## src/rtl/mips_ctrl_pkg.sv

```systemverilog
// Shared definitions for the multi-cycle MIPS controller: opcode and funct
// encodings, ALUControl encodings, ALUOp encodings and the FSM state type.
package mips_ctrl_pkg;

  // Opcodes (IR[31:26])
  localparam logic [5:0] OP_RTYPE = 6'b000000;
  localparam logic [5:0] OP_LW    = 6'b100011;
  localparam logic [5:0] OP_SW    = 6'b101011;
  localparam logic [5:0] OP_BEQ   = 6'b000100;
  localparam logic [5:0] OP_ADDI  = 6'b001000;
  localparam logic [5:0] OP_J     = 6'b000010;

  // R-type funct codes (IR[5:0])
  localparam logic [5:0] FN_ADD = 6'b100000;
  localparam logic [5:0] FN_SUB = 6'b100010;
  localparam logic [5:0] FN_AND = 6'b100100;
  localparam logic [5:0] FN_OR  = 6'b100101;
  localparam logic [5:0] FN_SLT = 6'b101010;

  // ALUControl encodings
  localparam logic [2:0] ALU_AND = 3'b000;
  localparam logic [2:0] ALU_OR  = 3'b001;
  localparam logic [2:0] ALU_ADD = 3'b010;
  localparam logic [2:0] ALU_SUB = 3'b110;
  localparam logic [2:0] ALU_SLT = 3'b111;

  // ALUOp: what the controller asks of the ALU decoder
  typedef enum logic [1:0] {
    ALUOP_ADD   = 2'b00,
    ALUOP_SUB   = 2'b01,
    ALUOP_FUNCT = 2'b10
  } alu_op_e;

  typedef enum logic [3:0] {
    S_IDLE    = 4'd0,
    S_FETCH   = 4'd1,
    S_DECODE  = 4'd2,
    S_MEMADR  = 4'd3,
    S_MEMRD   = 4'd4,
    S_MEMWB   = 4'd5,
    S_MEMWR   = 4'd6,
    S_EXEC    = 4'd7,
    S_ALUWB   = 4'd8,
    S_BRANCH  = 4'd9,
    S_ADDIEX  = 4'd10,
    S_ADDIWB  = 4'd11,
    S_JUMP    = 4'd12,
    S_ILLEGAL = 4'd13,
    S_HALT    = 4'd14
  } state_e;

endpackage

```

## src/rtl/multicycle_control_fsm_alu_decoder.sv

```systemverilog
// Combinational ALU decoder.
//   ALUOp         in  2  00 = add, 01 = sub, 10 = decode Funct
//   Funct         in  6  R-type funct field
//   ALUControl    out 3  ALU operation
//   Funct_Illegal out 1  Funct not supported (only meaningful for ALUOp = 10)
module alu_decoder
  import mips_ctrl_pkg::*;
(
  input  logic [1:0] ALUOp,
  input  logic [5:0] Funct,
  output logic [2:0] ALUControl,
  output logic       Funct_Illegal
);

  always_comb begin
    // NOTE: every output gets a default before the case so no path leaves it
    // unassigned, which would otherwise infer a latch.
    ALUControl    = ALU_ADD;
    Funct_Illegal = 1'b0;
    case (ALUOp)
      ALUOP_ADD: ALUControl = ALU_ADD;
      ALUOP_SUB: ALUControl = ALU_SUB;
      ALUOP_FUNCT: begin
        case (Funct)
          FN_ADD:  ALUControl = ALU_ADD;
          FN_SUB:  ALUControl = ALU_SUB;
          FN_AND:  ALUControl = ALU_AND;
          FN_OR:   ALUControl = ALU_OR;
          FN_SLT:  ALUControl = ALU_SLT;
          default: Funct_Illegal = 1'b1;
        endcase
      end
      default: ALUControl = ALU_ADD;
    endcase
  end

endmodule

```

## src/rtl/multicycle_control_fsm.sv

```systemverilog
// Main controller for the multi-cycle MIPS datapath.
//   clk_Control / rst_Control : clock, asynchronous active-low reset
//   Opcode, Funct, Zero       : instruction fields and ALU zero flag
//   Mem_Ready                 : memory completes the current access
//   Mem_Req, MemWrite, IorD   : memory port control
//   IRWrite, PC_En, PCSrc     : instruction register / PC control
//   ALUSrcA, ALUSrcB, ALUControl : ALU operand selects and operation
//   RegWrite, RegDst, MemToReg   : register file write-back control
//   Illegal_Op                : sticky illegal-instruction flag
//   Instr_Count               : retired-instruction counter (wraps)
module multicycle_control_fsm
  import mips_ctrl_pkg::*;
#(
  parameter int unsigned CNT_W        = 32,
  parameter bit          ILLEGAL_HALT = 1'b0
) (
  input  logic             clk_Control,
  input  logic             rst_Control,
  input  logic [5:0]       Opcode,
  input  logic [5:0]       Funct,
  input  logic             Zero,
  input  logic             Mem_Ready,
  output logic             Mem_Req,
  output logic             MemWrite,
  output logic             IorD,
  output logic             IRWrite,
  output logic             PC_En,
  output logic [1:0]       PCSrc,
  output logic             ALUSrcA,
  output logic [1:0]       ALUSrcB,
  output logic [2:0]       ALUControl,
  output logic             RegWrite,
  output logic             RegDst,
  output logic             MemToReg,
  output logic             Illegal_Op,
  output logic [CNT_W-1:0] Instr_Count
);

  state_e           state_q, state_d;
  logic             illegal_q, illegal_d;
  logic [CNT_W-1:0] count_q, count_d;

  logic       retire;
  logic       pc_write;
  logic       branch;
  logic       alu_use;
  alu_op_e    alu_op;
  logic [2:0] dec_alu_control;
  logic       funct_illegal;

  alu_decoder u_alu_decoder (
    .ALUOp         (alu_op),
    .Funct         (Funct),
    .ALUControl    (dec_alu_control),
    .Funct_Illegal (funct_illegal)
  );

  // State, sticky flag and counter registers.
  always_ff @(posedge clk_Control or negedge rst_Control) begin
    if (!rst_Control) begin
      state_q   <= S_IDLE;
      illegal_q <= 1'b0;
      count_q   <= '0;
    end else begin
      // NOTE: sequential state uses non-blocking assignments so every
      // register samples the pre-edge values of the others.
      state_q   <= state_d;
      illegal_q <= illegal_d;
      count_q   <= count_d;
    end
  end

  // Next-state logic. Retiring states assert retire on the cycle they leave.
  always_comb begin
    state_d   = state_q;
    retire    = 1'b0;
    illegal_d = illegal_q;
    case (state_q)
      S_IDLE:   state_d = S_FETCH;
      S_FETCH:  if (Mem_Ready) state_d = S_DECODE;
      S_DECODE: begin
        case (Opcode)
          OP_LW, OP_SW: state_d = S_MEMADR;
          OP_RTYPE:     state_d = S_EXEC;
          OP_BEQ:       state_d = S_BRANCH;
          OP_ADDI:      state_d = S_ADDIEX;
          OP_J:         state_d = S_JUMP;
          default:      state_d = S_ILLEGAL;
        endcase
      end
      S_MEMADR: state_d = (Opcode == OP_SW) ? S_MEMWR : S_MEMRD;
      S_MEMRD:  if (Mem_Ready) state_d = S_MEMWB;
      S_MEMWB: begin
        state_d = S_FETCH;
        retire  = 1'b1;
      end
      S_MEMWR: begin
        if (Mem_Ready) begin
          state_d = S_FETCH;
          retire  = 1'b1;
        end
      end
      S_EXEC:   state_d = funct_illegal ? S_ILLEGAL : S_ALUWB;
      S_ALUWB, S_BRANCH, S_ADDIWB, S_JUMP: begin
        state_d = S_FETCH;
        retire  = 1'b1;
      end
      S_ADDIEX: state_d = S_ADDIWB;
      S_ILLEGAL: begin
        illegal_d = 1'b1;
        state_d   = ILLEGAL_HALT ? S_HALT : S_FETCH;
      end
      S_HALT:   state_d = S_HALT;
      default:  state_d = S_IDLE;
    endcase
    count_d = retire ? count_q + CNT_W'(1) : count_q;
  end

  // Moore output decode; only IRWrite/PCWrite in S_FETCH look at Mem_Ready.
  always_comb begin
    Mem_Req  = 1'b0;
    MemWrite = 1'b0;
    IorD     = 1'b0;
    IRWrite  = 1'b0;
    pc_write = 1'b0;
    branch   = 1'b0;
    PCSrc    = 2'b00;
    ALUSrcA  = 1'b0;
    ALUSrcB  = 2'b00;
    alu_use  = 1'b0;
    alu_op   = ALUOP_ADD;
    RegWrite = 1'b0;
    RegDst   = 1'b0;
    MemToReg = 1'b0;
    case (state_q)
      S_FETCH: begin
        Mem_Req  = 1'b1;
        ALUSrcB  = 2'b01;
        alu_use  = 1'b1;
        IRWrite  = Mem_Ready;
        pc_write = Mem_Ready;
      end
      S_DECODE: begin
        ALUSrcB = 2'b11;
        alu_use = 1'b1;
      end
      S_MEMADR, S_ADDIEX: begin
        ALUSrcA = 1'b1;
        ALUSrcB = 2'b10;
        alu_use = 1'b1;
      end
      S_MEMRD: begin
        Mem_Req = 1'b1;
        IorD    = 1'b1;
      end
      S_MEMWB: begin
        MemToReg = 1'b1;
        RegWrite = 1'b1;
      end
      S_MEMWR: begin
        Mem_Req  = 1'b1;
        IorD     = 1'b1;
        MemWrite = 1'b1;
      end
      S_EXEC: begin
        ALUSrcA = 1'b1;
        alu_use = 1'b1;
        alu_op  = ALUOP_FUNCT;
      end
      S_ALUWB: begin
        RegDst   = 1'b1;
        RegWrite = 1'b1;
      end
      S_BRANCH: begin
        ALUSrcA = 1'b1;
        alu_use = 1'b1;
        alu_op  = ALUOP_SUB;
        branch  = 1'b1;
        PCSrc   = 2'b01;
      end
      S_ADDIWB: RegWrite = 1'b1;
      S_JUMP: begin
        PCSrc    = 2'b10;
        pc_write = 1'b1;
      end
      default: ;
    endcase
  end

  // ALUControl is forced to 0 in states that do not use the ALU.
  assign ALUControl  = alu_use ? dec_alu_control : 3'b000;
  assign PC_En       = pc_write | (branch & Zero);
  assign Illegal_Op  = illegal_q;
  assign Instr_Count = count_q;

endmodule
```

## config.mk

```make
export PLATFORM = ihp-sg13g2
export DESIGN_NAME = multicycle_control_fsm
export DESIGN_NICKNAME = d
export VERILOG_FILES = /design/src/rtl/mips_ctrl_pkg.sv /design/src/rtl/multicycle_control_fsm_alu_decoder.sv /design/src/rtl/multicycle_control_fsm.sv
export SDC_FILE = /design/constraint.sdc
export NUM_CORES = 1
export LEC_CHECK = 0
export ABC_AREA = 0
export BUFFER_PORTS_ARGS = -buffer_cell sg13g2_buf_2
export CORE_ASPECT_RATIO = 1.4
export CORE_UTILIZATION = 54
export CTS_BUF_LIST = sg13g2_buf_8
export CTS_CLUSTER_SIZE = 5
export DETAILED_ROUTE_END_ITERATION = 8
export GPL_TIMING_DRIVEN = 1
export PLACE_DENSITY = 0.83
export REMOVE_ABC_BUFFERS = 1
export SLEW_MARGIN = 25
export SYNTH_ARGS = -nofsm -noshare
export SYNTH_HDL_FRONTEND = slang
export SYNTH_SLANG_ARGS = --single-unit
```

## constraint.sdc

```tcl
create_clock -name clk_Control -period 1.48 [get_ports clk_Control]
set_clock_uncertainty 0.1 [all_clocks]
set_input_delay 0.074 -clock clk_Control [delete_from_list [all_inputs] [get_ports clk_Control]]
set_output_delay 0.074 -clock clk_Control [all_outputs]
set_load 0.02 [all_outputs]
```

==> flow_summary_export.csv <==
group,metric,value,unit
timing,fanout_violations,0,
critical_path,critPathArrivalTime,1.32,ns
detailed_routing,drc,0,
placed_design,hpwlAfterDp,5.84,mm
timing,finalSetupViolCount,0,
logic_synthesis,synth_cells,223,
final_layout,area_growth,23.1,%
logic_synthesis,synth.avg_cell_area,17.0,um^2
timing,max_freq,731,MHz
critical_path,worstSetupEndpointType,"flip-flop",
logic_synthesis,synth_seq_cells,37,
timing,finalCriticalPeriod,1.37,ns
logic_synthesis,yosysSeqAreaShare,47.8,%
final_layout,n_antenna_cell,0,
grt,grt_max_degree,9,
floorplan,die_h,134,um
logic_synthesis,synth_cell_types,30,
critical_path,worstPathRequired,1.43,ns
floorplan,n_tap_cell,0,
placed_design,gp_congestion,0.519,
final_layout,final_common_cell,"buf_2",
power,p_sw_share,28.9,%
detailed_routing,wl_per_cell,23.7,um
clocking,cts_tree,"built",
final_layout,layout_common_cells,"66 x buf_2, 37 x dfrbpq_1, 30 x xnor2_1",
critical_path,crit_type,"flip-flop to flip-flop",
power,seq_power_share,48.4,%
power,p_int,2.45,mW
timing,slew_headroom,91.1,%
floorplan,fp.coreArea,0.00662,mm^2
floorplan,rows,25,
detailed_routing,totalWireLength,7.50,mm
placed_design,post_dp_cell_area,0.00442,mm^2
timing,tightest_slew,0.224,ns
placed_design,numPortBuffers,64,
floorplan,ios,65,
final_layout,fin_nets,331,
power,p_per_area,739,mW/mm^2
detailed_routing,drtIter0Drc,93,
clocking,cts_hold_buf,0,
timing,maxSlewViolCount,0,
status,outcome,"complete, no violations",
clocking,clkSinkCount,37,
timing,setup_tns,0,ns
min_path,min_path_type,"input pin to async pin",
critical_path,critPathMaxFanout,8,
detailed_routing,ant_nets,0,
clocking,numCtsBuffers,9,
timing,hold_slack,0.0451,ns
grt,antenna_found_initial,0,
clocking,cts-htree-levels,3,
power,power_frac_clock,20.5,%
logic_synthesis,ys.flop_type,"dfrbpq_1",
detailed_routing,vias,1910,
final_layout,fin_area,0.00466,mm^2
logic_synthesis,ys_warn_count,1,
grt,globalRouteTotalUtil,7.57,%
floorplan,die_w,106,um
logic_synthesis,synth_comb_area_leader,"simple AND/OR/NAND/NOR gates",
floorplan,dieArea,0.0142,mm^2
logic_synthesis,synth-compound-area-share,9.38,%
clocking,insertion_delay,0.17,ns
logic_synthesis,synth_xor_area_share,13.0,%
floorplan,initial_utilization,57.2,%
power,ir_drop,4300,uV
grt,grt_pass1_wl,11.8,mm
grt,grt_overflow,0,
detailed_routing,via_per_inst,6.04,
power,comb_power_share,31.1,%
clocking,path_clk_slew,0.03,ns
timing,hold_violations,0,
clocking,cts_max_path_buffers,2,
final_layout,drive_gt1_share,26.9,%
grt,grt_pass1_vias,1865,
job,max-cap-violations,0,
power,switchingPower,0.994,mW
power,p_leak,150,nW
logic_synthesis,synth-simple-area-share,24.5,%
logic_synthesis,syn_area,0.00379,mm^2
timing,min_period_over_period,92.5,%
clocking,root_buffer,"buf_8",
detailed_routing,firstDrtPassIters,4,
logic_synthesis,muxShareOfSynthArea,0,%
critical_path,critPathLaunchType,"flip-flop",
cell usage after synthesis (2+ instances only):
cell       n  area share [%]
and2_1     7             1.7
xnor2_1   30              11
or2_1      2            0.48
nor2_1    17             3.3
nor4_1     2            0.57
inv_1      8             1.1
nand2b_2   3             1.1
nand2b_1  11             2.6
nand2_1   12             2.3
a21o_1     2            0.67
nor3_1     6             1.4
xor2_1     4             1.5
buf_8      2             1.2
nand3_1   15             3.6
buf_1      5            0.96
nand4_1   13             3.7
o21ai_1   17             4.1
a21oi_1    5             1.2
nor2b_1    5             1.2
a221oi_1   5             1.9
and3_1     2            0.67
a22oi_1    4             1.1
and4_1     3             1.1
dfrbpq_1  37              48
worst max-delay path, stage by stage, from the launching register on:
cell and delay (ns):
dfrbpq_1 0.20, and4_2 0.21, nand4_1 0.13, a221oi_1 0.11
buf_2 0.13, buf_4 0.12, nand4_1 0.13, xnor2_1 0.12
logic make-up (layout without fill, tap and decap cells):
logic type / Yosys count / after routing
AO/OA/AOI/OAI: 34 / 34
XOR/XNOR: 34 / 34
AND/OR/NAND/NOR: 100 / 100
flip-flops: 37 / 37
buffers and inverters: 18 / 111
sequential cells by signal (all words and copies together) (netlist names):
signal       cells
state_q          4
Instr_Count     32
Illegal_Op       1
final timing paths:
kind	start	to	slack, ns	cells after the start
min in group clk_Control	Opcode[3]	state_q[1]$_DFFE_PN0P_	0.11	5
max in group asynchronous	rst_Control	Instr_Count[10]$_DFFE_PN0P_	0.89	3
worst max register to register	Instr_Count[9]$_DFFE_PN0P_	Instr_Count[31]$_DFFE_PN0P_	0.11	7
worst max-delay path	Instr_Count[9]$_DFFE_PN0P_	Instr_Count[31]$_DFFE_PN0P_	0.11	7
worst min-delay path	rst_Control	Instr_Count[3]$_DFFE_PN0P_	0.05	1
worst min register to register	Instr_Count[31]$_DFFE_PN0P_	Instr_Count[31]$_DFFE_PN0P_	0.18	1
layer usage:
metal	part of all wire, %	routed length (um)	vias to the layer above	global-route usage (%)
Metal1	-	-	985	-
Metal2	57	4250	869	21.5
Metal3	41	3050	50	10.1
Metal4	2.3	171	6	0
Metal5	0.35	26	-	0
power groups by stage:
stage	clock [mW]	sequential (mW)	combinational, mW
floorplan	0	1.77	0.558
global placement	0	1.67	1.05
detailed placement	0	1.68	1.07
CTS	0.719	1.67	1.08
global route	0.764	1.68	1.18
finish	0.708	1.67	1.07
what timing repair did:
item | in CTS | in global routing
pin swaps | 0 | 6
setup endpoints to repair | 5 | 8
cloned | 0 | 0
resized for setup | 0 | 2
setup buffers | 1 | 0
layout make-up:
class	count	area (um^2)
clock buffers	9	212
multi-input cells	168	1780
clock inverters	3	16.3
repair buffers	90	787
flip-flops and latches	37	1810
inverters	9	54.4
fillers	330	1960
stage by stage:
stage	setup WS (ns)	total power [mW]	utilization, %	instances
floorplan	-0.382	2.32	-	214
global placement	0.0802	2.72	66.7	303
detailed placement	0.0300	2.75	66.7	303
CTS	0.0577	3.46	70.3	316
global route	-0.00405	3.62	70.4	316
finish	0.112	3.45	70.4	316
Power figures use the tool's default switching activity.
